This design was run with modified .lib files in place of the original ASAP7 PDK's. Gate delays, capacitances and power were changed (see the excerpt below), so these are not the results of the original ASAP7. The PDK's .lef, .gds and wire RC files are unchanged.

**src/rtl/deframe.sv**
```systemverilog
// Frame decoder behind the UART receiver: SYNC, LEN, payload, CHECKSUM.
// Payload bytes are forwarded through a one-byte hold so the final byte can carry the checksum verdict.
module deframe #(
  parameter logic [7:0]  SYNC = 8'hA5,
  parameter int unsigned MAX  = 64
) (
  input  logic       clk,
  input  logic       rst,
  input  logic       stb,
  input  logic [7:0] dat,
  output logic       rdy,
  output logic       ostb,
  output logic [7:0] odat,
  output logic       olst,
  output logic       oerr,
  input  logic       ordy,
  output logic       drop
);

  typedef enum logic [1:0] {S_IDLE, S_LEN, S_DATA, S_SUM} state_t;

  localparam logic [7:0] MAX_B = 8'(MAX);

  state_t     state, state_nxt;
  logic [7:0] sum, cnt;
  logic [7:0] hold_p0;
  logic       vld_p0;
  logic       acc, out_free, move;
  logic [7:0] total;

  function automatic logic [7:0] add_mod(input logic [7:0] a, input logic [7:0] b);
    return a + b;
  endfunction

  always_ff @(posedge clk) begin
    if (rst) state <= S_IDLE;
    else     state <= state_nxt;
  end

  always_comb begin
    state_nxt = state;
    unique case (state)
      S_IDLE: if (acc && dat == SYNC) state_nxt = S_LEN;
      S_LEN:
        if (acc) begin
          if (dat > MAX_B)      state_nxt = S_IDLE;
          else if (dat == 8'd0) state_nxt = S_SUM;
          else                  state_nxt = S_DATA;
        end
      S_DATA: if (acc && cnt == 8'd1) state_nxt = S_SUM;
      S_SUM:  if (acc) state_nxt = S_IDLE;
      default: state_nxt = S_IDLE;
    endcase
  end

  // The hold can only shift into the output register when that register is empty or draining.
  always_comb begin
    out_free = !ostb || ordy;
    rdy      = !rst && (state == S_IDLE || state == S_LEN || !vld_p0 || out_free);
    acc      = stb && rdy;
    total    = add_mod(sum, dat);
    move     = acc && vld_p0 && (state == S_DATA || state == S_SUM);
  end

  always_ff @(posedge clk) begin
    if (rst) begin
      vld_p0 <= 1'b0;
      ostb   <= 1'b0;
      odat   <= 8'd0;
      olst   <= 1'b0;
      oerr   <= 1'b0;
      drop   <= 1'b0;
      sum    <= 8'd0;
      cnt    <= 8'd0;
    end else begin
      drop <= 1'b0;
      if (move) begin
        ostb <= 1'b1;
        odat <= hold_p0;
        olst <= (state == S_SUM);
        oerr <= (state == S_SUM) && (total != 8'd0);
      end else if (ordy) begin
        ostb <= 1'b0;
      end
      if (acc) begin
        unique case (state)
          S_LEN: begin
            sum  <= dat;
            cnt  <= dat;
            drop <= (dat > MAX_B);
          end
          S_DATA: begin
            sum    <= total;
            cnt    <= cnt - 8'd1;
            vld_p0 <= 1'b1;
          end
          // An empty hold here means LEN was zero: nothing to emit, only a bad sum is reported.
          S_SUM: begin
            sum    <= total;
            vld_p0 <= 1'b0;
            drop   <= !vld_p0 && (total != 8'd0);
          end
          default: ;
        endcase
      end
    end
  end

  // ---- stage p0: payload hold (data only) ----
  always_ff @(posedge clk) begin
    if (acc && state == S_DATA) hold_p0 <= dat;
  end

endmodule

```
**config.mk**
```make
export PLATFORM = asap7
export DESIGN_NAME = deframe
export DESIGN_NICKNAME = d
export VERILOG_FILES = /design/src/rtl/deframe.sv
export SDC_FILE = /design/constraint.sdc
export NUM_CORES = 1
export LEC_CHECK = 0
export BUFFER_PORTS_ARGS = -buffer_cell BUFx2_ASAP7_75t_R
export CORE_MARGIN = 2
export CORE_UTILIZATION = 40
export CORNER = WC
export CTS_CLUSTER_DIAMETER = 15
export DETAILED_ROUTE_END_ITERATION = 12
export PLACE_DENSITY_LB_ADDON = 0.2
export SETUP_SLACK_MARGIN = 10.0
export SYNTH_ARGS = -nofsm -noshare
export SYNTH_HDL_FRONTEND = slang
export SYNTH_SLANG_ARGS = --single-unit
export TNS_END_PERCENT = 5
export WC_NLDM_LIB_FILES = /design/modified/asap7sc7p5t_AO_RVT_SS_nldm_211120.lib /design/modified/asap7sc7p5t_INVBUF_RVT_SS_nldm_220122.lib /design/modified/asap7sc7p5t_OA_RVT_SS_nldm_211120.lib /design/modified/asap7sc7p5t_SIMPLE_RVT_SS_nldm_211120.lib /design/modified/asap7sc7p5t_SEQ_RVT_SS_nldm_220123.lib
```
**constraint.sdc**
```tcl
# times in ps, capacitances in fF
create_clock -name clk -period 340 [get_ports clk]
set_input_delay 68 -clock clk [delete_from_list [all_inputs] [get_ports clk]]
set_output_delay 68 -clock clk [all_outputs]
set_load 5 [all_outputs]
```
**asap7_excerpts/config.mk**
```make
# Some lines of asap7/config.mk
# A value set with ?= is a default, which the design's own settings replace.
export DONT_USE_CELLS          = *x1p*_ASAP7* *xp*_ASAP7*
export DONT_USE_CELLS          += SDF* ICG*
export PLACE_DENSITY ?= 0.60
export MIN_ROUTING_LAYER       ?= M2
export MIN_CLK_ROUTING_LAYER   ?= M4
export MAX_ROUTING_LAYER       ?= M7
```
**asap7_excerpts/tech.lef**
```lef
# Some lines of asap7/lef/asap7_tech_1x_201209.lef
LAYER M1
  TYPE ROUTING ;
  DIRECTION VERTICAL ;
  PITCH 0.036 ;
  WIDTH 0.018 ;
END M1
LAYER M2
  TYPE ROUTING ;
  DIRECTION HORIZONTAL ;
  WIDTH 0.018 ;
  PITCH 0.045 0.036 ;
END M2
LAYER M3
  TYPE ROUTING ;
  DIRECTION VERTICAL ;
  PITCH 0.036 ;
  WIDTH 0.018 ;
END M3
LAYER M4
  TYPE ROUTING ;
  DIRECTION HORIZONTAL ;
  PITCH 0.048 ;
  WIDTH 0.024 ;
END M4
LAYER M5
  TYPE ROUTING ;
  DIRECTION VERTICAL ;
  PITCH 0.048 ;
  WIDTH 0.024 ;
END M5
LAYER M6
  TYPE ROUTING ;
  DIRECTION HORIZONTAL ;
  PITCH 0.064 ;
  WIDTH 0.032 ;
END M6
LAYER M7
  TYPE ROUTING ;
  DIRECTION VERTICAL ;
  PITCH 0.064 ;
  WIDTH 0.032 ;
  TYPE ROUTING ;
  DIRECTION VERTICAL ;
END M7
# Some lines of asap7/lef/asap7sc7p5t_28_R_1x_220121a.lef
SITE asap7sc7p5t
  CLASS CORE ;
  SIZE 0.054 BY 0.270 ;
END asap7sc7p5t
```
**asap7_excerpts/setRC.tcl**
```tcl
# Some lines of asap7/setRC.tcl
# kohm/um and fF/um, for estimates until the routed wires are extracted.
set_layer_rc -layer M2 -resistance 4.62311E-02 -capacitance 1.84542E-01
set_layer_rc -layer M3 -resistance 3.63251E-02 -capacitance 1.53955E-01
set_layer_rc -layer M4 -resistance 2.03083E-02 -capacitance 1.89434E-01
set_layer_rc -layer M5 -resistance 1.93005E-02 -capacitance 1.71593E-01
set_layer_rc -layer M6 -resistance 1.18619E-02 -capacitance 1.76146E-01
set_layer_rc -layer M7 -resistance 1.25311E-02 -capacitance 1.47030E-01
set_wire_rc -signal -resistance 3.23151E-02 -capacitance 1.73323E-01
set_wire_rc -clock -resistance 5.13971E-02 -capacitance 1.44549E-01
```
**asap7_excerpts/modified/cells.lib**
```liberty
/* Modified .lib (not the original ASAP7 values) */
/* Excerpt of the modified library that the flow read. It holds, for a selection of cell families,
   the type with the most total area after synthesis. It also covers part of the worst setup path
   after layout. Delay tables are given for some arcs of that path, cut to the rows and columns near
   its slews and loads. Of an arc's conditions, only those that set its delay on the path are kept.
   The other tables are samples, cut to their first index points. All files have the units and
   conditions of the first. Other cells, attributes and tables are omitted. */
/* /design/modified/asap7sc7p5t_AO_RVT_SS_nldm_211120.lib (modified) */
library (asap7sc7p5t_AO_RVT_SS_nldm_211120) {
  delay_model : table_lookup;
  capacitive_load_unit (1,ff);
  leakage_power_unit : "1pW";
  time_unit : "1ps";
  voltage_unit : "1V";
  nom_voltage : 0.63;
  lu_table_template (delay_template_7x7_x1) {
    variable_1 : input_net_transition;
    variable_2 : total_output_net_capacitance;
  }
  power_lut_template (power_template_7x7_x1) {
    variable_1 : input_transition_time;
    variable_2 : total_output_net_capacitance;
  }
  cell (AO21x1_ASAP7_75t_R) {
    area : 0.08748;
    leakage_power () {
      value : 2026.37;
    }
    pin (Y) {
      direction : output;
      function : "(A1 * A2) + (B)";
      internal_power () {
        related_pin : "B";
        when : "(!A1 * !A2)";
        rise_power (power_template_7x7_x1) {
          index_1 ("5, 10, 20");
          index_2 ("0.72, 1.44");
          values ( \
            "0.0982552, 0.101478", \
            "0.0954091, 0.098757", \
            "0.0901762, 0.0931384" \
          );
        }
      }
    }
    pin (A1) {
      direction : input;
      capacitance : 0.452765;
    }
    pin (A2) {
      direction : input;
      capacitance : 0.464862;
    }
    pin (B) {
      direction : input;
      capacitance : 0.465644;
    }
  }
  cell (AO21x2_ASAP7_75t_R) {
    area : 0.10206;
    pin (Y) {
      direction : output;
      function : "(A1 * A2) + (B)";
      timing () {
        related_pin : "A1";
        timing_sense : positive_unate;
        timing_type : combinational;
        cell_fall (delay_template_7x7_x1) {
          index_1 ("5, 10, 20, 40");
          index_2 ("1.44, 2.88");
          values ( \
            "19.862, 22.7407", \
            "20.7007, 23.5162", \
            "22.1372, 25.018", \
            "25.5756, 28.5376" \
          );
        }
      }
    }
    pin (A1) {
      direction : input;
      capacitance : 0.453159;
    }
    pin (A2) {
      direction : input;
      capacitance : 0.466124;
    }
    pin (B) {
      direction : input;
      capacitance : 0.466653;
    }
  }
}
/* /design/modified/asap7sc7p5t_INVBUF_RVT_SS_nldm_220122.lib (modified) */
library (asap7sc7p5t_INVBUF_RVT_SS_nldm_211120) {
  lu_table_template (delay_template_7x7_x1) {
    variable_1 : input_net_transition;
    variable_2 : total_output_net_capacitance;
  }
  cell (BUFx2_ASAP7_75t_R) {
    area : 0.0729;
    leakage_power () {
      value : 2263.08;
    }
    pin (Y) {
      direction : output;
      function : "A";
    }
    pin (A) {
      direction : input;
      capacitance : 0.440655;
    }
  }
  cell (BUFx3_ASAP7_75t_R) {
    area : 0.08748;
    pin (Y) {
      direction : output;
      function : "A";
      timing () {
        related_pin : "A";
        timing_sense : positive_unate;
        timing_type : combinational;
        cell_rise (delay_template_7x7_x1) {
          index_1 ("20, 40");
          index_2 ("1.44, 2.88");
          values ( \
            "20.3573, 23.1578", \
            "25.3864, 28.2192" \
          );
        }
      }
    }
    pin (A) {
      direction : input;
      capacitance : 0.511305;
    }
  }
  cell (INVx1_ASAP7_75t_R) {
    area : 0.04374;
    leakage_power () {
      value : 926.377;
    }
    pin (Y) {
      direction : output;
      function : "!A";
      timing () {
        related_pin : "A";
        timing_sense : negative_unate;
        timing_type : combinational;
        cell_fall (delay_template_7x7_x1) {
          index_1 ("20, 40");
          index_2 ("1.44, 2.88");
          values ( \
            "10.5306, 14.7978", \
            "14.3554, 19.4738" \
          );
        }
      }
    }
    pin (A) {
      direction : input;
      capacitance : 0.526677;
    }
  }
}
/* /design/modified/asap7sc7p5t_OA_RVT_SS_nldm_211120.lib (modified) */
library (asap7sc7p5t_OA_RVT_SS_nldm_211120) {
  lu_table_template (delay_template_7x7_x1) {
    variable_1 : input_net_transition;
    variable_2 : total_output_net_capacitance;
  }
  power_lut_template (power_template_7x7_x1) {
    variable_1 : input_transition_time;
    variable_2 : total_output_net_capacitance;
  }
  cell (OA21x2_ASAP7_75t_R) {
    area : 0.10206;
    leakage_power () {
      value : 3019.77;
    }
    pin (Y) {
      direction : output;
      function : "(A1 * B) + (A2 * B)";
      timing () {
        related_pin : "A1";
        timing_sense : positive_unate;
        timing_type : combinational;
        cell_rise (delay_template_7x7_x1) {
          index_1 ("5, 10");
          index_2 ("1.44, 2.88, 5.76");
          values ( \
            "28.9894, 34.5595, 44.2815", \
            "30.4593, 36.0371, 45.7622" \
          );
        }
      }
      internal_power () {
        related_pin : "B";
        when : "(!A1 * A2)";
        rise_power (power_template_7x7_x1) {
          index_1 ("5, 10");
          index_2 ("1.44, 2.88, 5.76");
          values ( \
            "0.159679, 0.166693, 0.173229", \
            "0.157444, 0.164212, 0.17086" \
          );
        }
      }
    }
    pin (A1) {
      direction : input;
      capacitance : 0.441184;
    }
    pin (A2) {
      direction : input;
      capacitance : 0.466915;
    }
    pin (B) {
      direction : input;
      capacitance : 0.457183;
    }
  }
}
/* /design/modified/asap7sc7p5t_SIMPLE_RVT_SS_nldm_211120.lib (modified) */
library (asap7sc7p5t_SIMPLE_RVT_SS_nldm_211120) {
  lu_table_template (delay_template_7x7_x1) {
    variable_1 : input_net_transition;
    variable_2 : total_output_net_capacitance;
  }
  cell (AND2x2_ASAP7_75t_R) {
    area : 0.08748;
    leakage_power () {
      value : 2529.48;
    }
    pin (Y) {
      direction : output;
      function : "(A * B)";
      timing () {
        related_pin : "A";
        timing_sense : positive_unate;
        timing_type : combinational;
        cell_fall (delay_template_7x7_x1) {
          index_1 ("5, 10, 20");
          index_2 ("1.44, 2.88, 5.76");
          values ( \
            "22.6121, 26.21, 32.3058", \
            "23.8341, 27.4368, 33.5304", \
            "26.5267, 30.1379, 36.2323" \
          );
        }
      }
    }
    pin (A) {
      direction : input;
      capacitance : 0.469871;
    }
    pin (B) {
      direction : input;
      capacitance : 0.514907;
    }
  }
  cell (FAx1_ASAP7_75t_R) {
    area : 0.20412;
    pin (CON) {
      direction : output;
      function : "(!A * !B) + (!A * !CI) + (!B * !CI)";
      timing () {
        related_pin : "CI";
        timing_sense : negative_unate;
        timing_type : combinational;
        when : "(!A * B)";
        cell_rise (delay_template_7x7_x1) {
          index_1 ("5, 10, 20");
          index_2 ("0.72, 1.44");
          values ( \
            "15.6529, 20.9274", \
            "16.4136, 21.743", \
            "17.9272, 23.2605" \
          );
        }
      }
    }
    pin (SN) {
      direction : output;
      function : "(A * B * !CI) + (A * !B * CI) + (!A * B * CI) + (!A * !B * !CI)";
    }
    pin (A) {
      direction : input;
      capacitance : 1.59735;
    }
    pin (B) {
      direction : input;
      capacitance : 1.74778;
    }
    pin (CI) {
      direction : input;
      capacitance : 1.32629;
    }
  }
  cell (MAJx2_ASAP7_75t_R) {
    area : 0.13122;
    leakage_power () {
      value : 3955.26;
    }
    pin (Y) {
      direction : output;
      function : "(A * B) + (A * C) + (B * C)";
    }
    pin (A) {
      direction : input;
      capacitance : 0.528086;
    }
    pin (B) {
      direction : input;
      capacitance : 0.993918;
    }
    pin (C) {
      direction : input;
      capacitance : 0.83849;
    }
  }
  cell (NAND2x1_ASAP7_75t_R) {
    area : 0.08748;
    leakage_power () {
      value : 928.109;
    }
    pin (Y) {
      direction : output;
      function : "(!A) + (!B)";
      timing () {
        related_pin : "A";
        timing_sense : negative_unate;
        timing_type : combinational;
        cell_rise (delay_template_7x7_x1) {
          index_1 ("5, 10");
          index_2 ("0.72, 1.44");
          values ( \
            "9.66157, 12.7251", \
            "10.7228, 13.8127" \
          );
        }
      }
    }
    pin (A) {
      direction : input;
      capacitance : 0.758417;
    }
    pin (B) {
      direction : input;
      capacitance : 0.758044;
    }
  }
  cell (NOR2x1_ASAP7_75t_R) {
    area : 0.08748;
    leakage_power () {
      value : 2137;
    }
    pin (Y) {
      direction : output;
      function : "(!A * !B)";
      timing () {
        related_pin : "A";
        timing_sense : negative_unate;
        timing_type : combinational;
        cell_rise (delay_template_7x7_x1) {
          index_1 ("5, 10");
          index_2 ("0.72, 1.44, 2.88");
          values ( \
            "14.2236, 18.9667, 28.3494", \
            "15.8883, 20.6666, 30.0879" \
          );
        }
      }
    }
    pin (A) {
      direction : input;
      capacitance : 0.817978;
    }
    pin (B) {
      direction : input;
      capacitance : 0.831419;
    }
  }
  cell (OR4x1_ASAP7_75t_R) {
    area : 0.10206;
    leakage_power () {
      value : 1063.94;
    }
    pin (Y) {
      direction : output;
      function : "(A) + (B) + (C) + (D)";
      timing () {
        related_pin : "D";
        timing_sense : positive_unate;
        timing_type : combinational;
        cell_fall (delay_template_7x7_x1) {
          index_1 ("5, 10, 20");
          index_2 ("0.72, 1.44");
          values ( \
            "34.6981, 38.5388", \
            "35.3252, 39.1741", \
            "36.42, 40.274" \
          );
        }
      }
    }
    pin (A) {
      direction : input;
      capacitance : 0.437651;
    }
    pin (B) {
      direction : input;
      capacitance : 0.402805;
    }
    pin (C) {
      direction : input;
      capacitance : 0.399624;
    }
    pin (D) {
      direction : input;
      capacitance : 0.414707;
    }
  }
  cell (XNOR2x2_ASAP7_75t_R) {
    area : 0.16038;
    leakage_power () {
      value : 4559.14;
    }
    pin (Y) {
      direction : output;
      function : "(A * B) + (!A * !B)";
      timing () {
        related_pin : "B";
        timing_sense : positive_unate;
        timing_type : combinational;
        when : "A";
        cell_fall (delay_template_7x7_x1) {
          index_1 ("5, 10, 20");
          index_2 ("1.44, 2.88, 5.76");
          values ( \
            "25.9062, 29.5153, 35.3673", \
            "26.7147, 30.3257, 36.1871", \
            "28.2186, 31.8382, 37.6806" \
          );
        }
      }
      timing () {
        related_pin : "B";
        timing_sense : negative_unate;
        timing_type : combinational;
        when : "!A";
        cell_fall (delay_template_7x7_x1) {
          index_1 ("5, 10, 20");
          index_2 ("1.44, 2.88, 5.76");
          values ( \
            "33.3501, 36.9948, 42.8825", \
            "34.4057, 38.0518, 43.9217", \
            "36.3685, 40.0072, 45.8859" \
          );
        }
      }
    }
    pin (A) {
      direction : input;
      capacitance : 0.730775;
    }
    pin (B) {
      direction : input;
      capacitance : 0.695621;
    }
  }
}
/* /design/modified/asap7sc7p5t_SEQ_RVT_SS_nldm_220123.lib (modified) */
library (asap7sc7p5t_SEQ_RVT_SS_nldm_220123) {
  lu_table_template (delay_template_7x7) {
    variable_1 : input_net_transition;
    variable_2 : total_output_net_capacitance;
  }
  power_lut_template (passive_power_template_7x1) {
    variable_1 : input_transition_time;
  }
  cell (DFFHQNx1_ASAP7_75t_R) {
    area : 0.2916;
    leakage_power () {
      value : 4627.91;
    }
    pin (QN) {
      direction : output;
      function : "IQN";
      timing () {
        related_pin : "CLK";
        timing_sense : non_unate;
        timing_type : rising_edge;
        cell_rise (delay_template_7x7) {
          index_1 ("20, 40");
          index_2 ("1.44, 2.88");
          values ( \
            "50.0272, 57.6603", \
            "54.1741, 61.807" \
          );
        }
      }
    }
    pin (CLK) {
      direction : input;
      capacitance : 0.339445;
      internal_power () {
        when : "(!D * !QN)";
        fall_power (passive_power_template_7x1) {
          index_1 ("5, 10");
          values ( \
            "0.568641, 0.565991" \
          );
        }
      }
    }
    pin (D) {
      direction : input;
      capacitance : 0.398792;
    }
    ff (IQN,IQNN) {
      clocked_on : "CLK";
      next_state : "!D";
    }
  }
}
```
# results with the modified .lib
# [Use of the excerpt's cells after synthesis]
[synth_cell_usage] cell_type="DFFHQNx1" count=39 total_area_um2=11.372
[synth_cell_usage] cell_type="OA21x2" count=21 total_area_um2=2.143
[synth_cell_usage] cell_type="AO21x1" count=24 total_area_um2=2.100
[synth_cell_usage] cell_type="XNOR2x2" count=11 total_area_um2=1.764
[synth_cell_usage] cell_type="AND2x2" count=20 total_area_um2=1.750
[synth_cell_usage] cell_type="NOR2x1" count=20 total_area_um2=1.750
[synth_cell_usage] cell_type="INVx1" count=36 total_area_um2=1.575
[synth_cell_usage] cell_type="BUFx2" count=21 total_area_um2=1.531
[synth_cell_usage] cell_type="NAND2x1" count=16 total_area_um2=1.400
[synth_cell_usage] cell_type="OR4x1" count=8 total_area_um2=0.816
[synth_cell_usage] cell_type="MAJx2" count=5 total_area_um2=0.656
[synth_cell_usage] cell_type="BUFx3" count=4 total_area_um2=0.350
[synth_cell_usage] cell_type="AO21x2" count=2 total_area_um2=0.204
[synth_cell_usage] cell_type="FAx1" count=1 total_area_um2=0.204
[synth_cell_usage] cell_type="other types (23)" count=72 total_area_um2=8.996
[synth_cell_usage] cell_type="total" count=300 total_area_um2=36.610

# [Worst setup path after layout, arc by arc]
# With extracted wires. A load is pins plus wire; the timer also models wire resistance, so a delay can differ from the table's value at that load.
[layout_path_start] path_type="flip-flop to flip-flop" launch_clock_arrival_ps=55.4
[layout_arcs] cell_type="DFFHQNx1" arc="CLK to QN" edge_in_out="rise to rise" wire_delay_in_ps=0.0 input_slew_ps=35.8 fanout=4 load_cap_fF=2.85 arc_delay_ps=60.7 out_arrival_ps=116.1
[layout_arcs] cell_type="INVx1" arc="A to Y" edge_in_out="rise to fall" wire_delay_in_ps=0.2 input_slew_ps=36.0 fanout=3 load_cap_fF=1.72 arc_delay_ps=14.5 out_arrival_ps=130.8
[layout_arcs] cell_type="AND2x2" arc="A to Y" edge_in_out="fall to fall" wire_delay_in_ps=0.1 input_slew_ps=15.9 fanout=1 load_cap_fF=1.42 arc_delay_ps=25.3 out_arrival_ps=156.2
[layout_arcs] cell_type="FAx1" arc="CI to CON" edge_in_out="fall to rise" wire_delay_in_ps=0.1 input_slew_ps=11.6 fanout=2 load_cap_fF=1.32 arc_delay_ps=21.0 out_arrival_ps=177.4
[layout_arcs] cell_type="BUFx3" arc="A to Y" edge_in_out="rise to rise" wire_delay_in_ps=0.1 input_slew_ps=38.2 fanout=3 load_cap_fF=1.84 arc_delay_ps=25.7 out_arrival_ps=203.2
[layout_arcs] cell_type="XNOR2x2" arc="B to Y" edge_in_out="rise to fall" wire_delay_in_ps=0.1 input_slew_ps=12.1 fanout=1 load_cap_fF=0.70 arc_delay_ps=32.9 out_arrival_ps=236.2
[layout_arcs] cell_type="XNOR2x2" arc="B to Y" edge_in_out="fall to fall" wire_delay_in_ps=0.1 input_slew_ps=9.7 fanout=1 load_cap_fF=0.54 arc_delay_ps=24.4 out_arrival_ps=260.6
[layout_arcs] cell_type="OR4x1" arc="C to Y" edge_in_out="fall to fall" wire_delay_in_ps=0.0 input_slew_ps=9.3 fanout=1 load_cap_fF=0.93 arc_delay_ps=35.7 out_arrival_ps=296.4
[layout_arcs] cell_type="OR4x1" arc="D to Y" edge_in_out="fall to fall" wire_delay_in_ps=0.1 input_slew_ps=14.9 fanout=2 load_cap_fF=1.14 arc_delay_ps=38.1 out_arrival_ps=334.6
[layout_arcs] cell_type="AO21x2" arc="A1 to Y" edge_in_out="fall to fall" wire_delay_in_ps=0.1 input_slew_ps=16.3 fanout=1 load_cap_fF=0.57 arc_delay_ps=19.9 out_arrival_ps=354.5
[layout_capture] arrival_ps=354.6 t_required_ps=397.1 slack_ps=42.5

# results with the modified .lib
==> results.md <==
* Status: completed
* Cell area after synthesis at 36.6 sq um
* RSZ-0062 raised after global routing: false
* Wirelength, routed at 735 um
* Routed WL per cell at 1.89 um
* Crit path capture type: flip-flop
* DRT iter0 DRCs at 73
* Clock transition at path regs at 38 ps
* Number of max-cap violations at 0
* Starting Density at 0.420
* Number of setup buffers added after CTS at 0
* Register bit count reported by yosys at 39
* Routed wl M3 at 347 um
* R2R Setup Slk at 43 ps
* VDD IR max at 1680 uV
* Largest net degree at the start of global routing at 20
* Count of final setup violators at 0
* Psw at 0.0445 mW
* Core area at 87.2 sq um
* WP data required at 397 ps
* Clk sinks at 39
* Die area at 184 sq um
* Max Fclk at 3360 MHz
* # DRC at 0
* Hold Fails Final Rpt at 0
* Slew HR at 0.681
* Root buffer cell: BUFx2
* Vias at 2634
* CTS tree: built
* Syn_area_per_cell at 0.122 sq um
* Crit path buf inv count at 2
* Gr ovfl total at 0
* TritonCTS Buffers at 5
* N_diodes at 0
* Detailed-route vias per instance at 6.77
* Die X at 13.6 um
* Hold Crit Class: in2reg
* Kind of critical path: reg2reg
* Setup crit start kind: flip-flop
* Max-slew violations at 0
* Synth Instances at 300
* Vias in the first global route at 2481
* Crit-path slowest cell: DFFHQNx1
* Final Wtd Congestion at 0.536
* Pint at 0.175 mW
* Worst reg2reg startpoint: sum[0]
* Final cell area excluding filler cells at 40.1 sq um
* CTS Buffer Depth at 2
* Final HPWL DP at 553 um
* Leading cell types in the layout, fill and taps excluded: DFFHQNx1, INVx1, BUFx2
* Tmin final at 297 ps
* Layout Nets at 333
* I/O Pins at 25
* Layout area overhead at 9.52%
* Crit path max-delay family: simple AND/OR/NAND/NOR gates
* Clock skew at 6.13 ps
* Crit path launch: sum[0]
* Die H at 13.6 um
* Post-Syn Nets at 313
* Register area share after synthesis at 0.311
* Post-CTS resize count at 0
* Reg power frac at 0.633
* Hold Path Origin: dat[7]
* Top FF cell, synth: DFFHQNx1
* M4 WL at 58 um
* TNS Setup at 0 ps
* Combinational fraction of design power at 0.121
* DP Area at 39.5 sq um
* First-pass GRT wire length at 1.21 mm
* Leak at 676 nW
* Number of H-tree levels at 2
* Largest stage delay on the critical path at 61 ps
* # rows at 34
* Total Routing Usage GR at 0.0504
* Worst path arrival time at 355 ps
* Async S/R FF share, synth at 0
* Yosys cell types at 37
* Actual slew at the worst max-slew pin at 102 ps
* Clock power frac at 0.247
* Commonest non-fill, non-tap cell in the layout: DFFHQNx1
* Crit Path Max Fanout at 4
* Power Dens Cells at 5480 nW/um^2
* First-pass iteration count of the detailed router at 2
* Port-buffer cells at 24
* Worst-Skew Late Latency at 57 ps
* Hold slack final at 37.0 ps
* CP Cell Sequence: INVx1, AND2x2, FAx1, BUFx3, XNOR2x2, XNOR2x2, OR4x1, OR4x1, AO21x2
* Synth Warn # at 1
* # hold bufs at CTS at 0
* Share of cells above drive strength 1 at 0.396
* M2 Routed Length at 314 um
* Final period util at 0.875
* Sw Ratio at 0.202
* Remaining antenna violation count at 0
[flip-flops by register name (all words and copies together) (netlist names)]
register / cells
oerr: 1
drop: 1
state: 2
olst: 1
hold_p0: 8
cnt: 8
sum: 8
ostb: 1
odat: 8
vld_p0: 1
[final timing paths]
kind	to	depth (start not counted)
worst max-delay path	drop	9
worst min-delay path	hold_p0[7]	2
worst max register to register	drop	9
worst min register to register	sum[1]	1
[cell type report]
class,count,area [sq um]
multi-input cells,198,21.4
well taps,68,1.98
clock buffers,5,0.365
inverters,37,1.66
flip-flops and latches,39,11.4
fillers,460,47.2
repair buffers,39,3.06
clock inverters,3,0.219
[synth_stat cells, drive strengths merged, types with 11 or more instances]
cell	number	area, sq um
XNOR2	13	2.11
BUF	26	2.14
NAND2	17	1.55
OA21	21	2.14
OA211	12	1.40
AND2	20	1.75
AND3	11	0.962
AO21	26	2.30
DFFHQN	39	11.4
NOR2	20	1.75
INV	37	1.66
[per-layer routing]
layer | part of all wire | global-route usage | up-vias
M1 | - | - | 1059
M2 | 0.43 | 0.123 | 1428
M3 | 0.47 | 0.0950 | 128
M4 | 0.079 | 0.0146 | 19
M5 | 0.022 | 0.0127 | 0
M6 | 0 | 0 | 0
M7 | 0 | 0 | -
[power groups by stage]
stage / Clock (mW) / Sequential (mW) / Combinational (mW)
finish: 0.0543 / 0.139 / 0.0265
detailed placement: 0 / 0.145 / 0.0265
CTS: 0.0555 / 0.139 / 0.0266
global placement: 0 / 0.145 / 0.0265
global route: 0.0581 / 0.139 / 0.0278
floorplan: 0 / 0.145 / 0.0200
[per-stage QoR]
step	util	worst slack [ps]	cells	power (mW)
6_report	0.460	42.5	389	0.220
3_5_place_dp	0.453	25.4	381	0.171
4_1_cts	0.460	40.6	389	0.221
2_1_floorplan	-	30.1	300	0.165
3_3_place_gp	0.453	26.4	381	0.171
5_1_grt	0.460	31.6	389	0.225
[kinds of logic after synthesis]
logic type,after synthesis,share of synthesized area
flops,39,0.311
buf+inv,63,0.104
fa+ha+maj,6,0.0235
compound gates,91,0.283
xor+xnor,15,0.0665
simple gates,86,0.213
[worst reg2reg max path, stage delays in order, from the launching register on]
cell,delay (ps)
DFFHQNx1,61
INVx1,15
AND2x2,25
FAx1,21
BUFx3,26
XNOR2x2,33
XNOR2x2,24
OR4x1,36
OR4x1,38
AO21x2,20
Note: power is estimated with default switching activity, not from simulation.
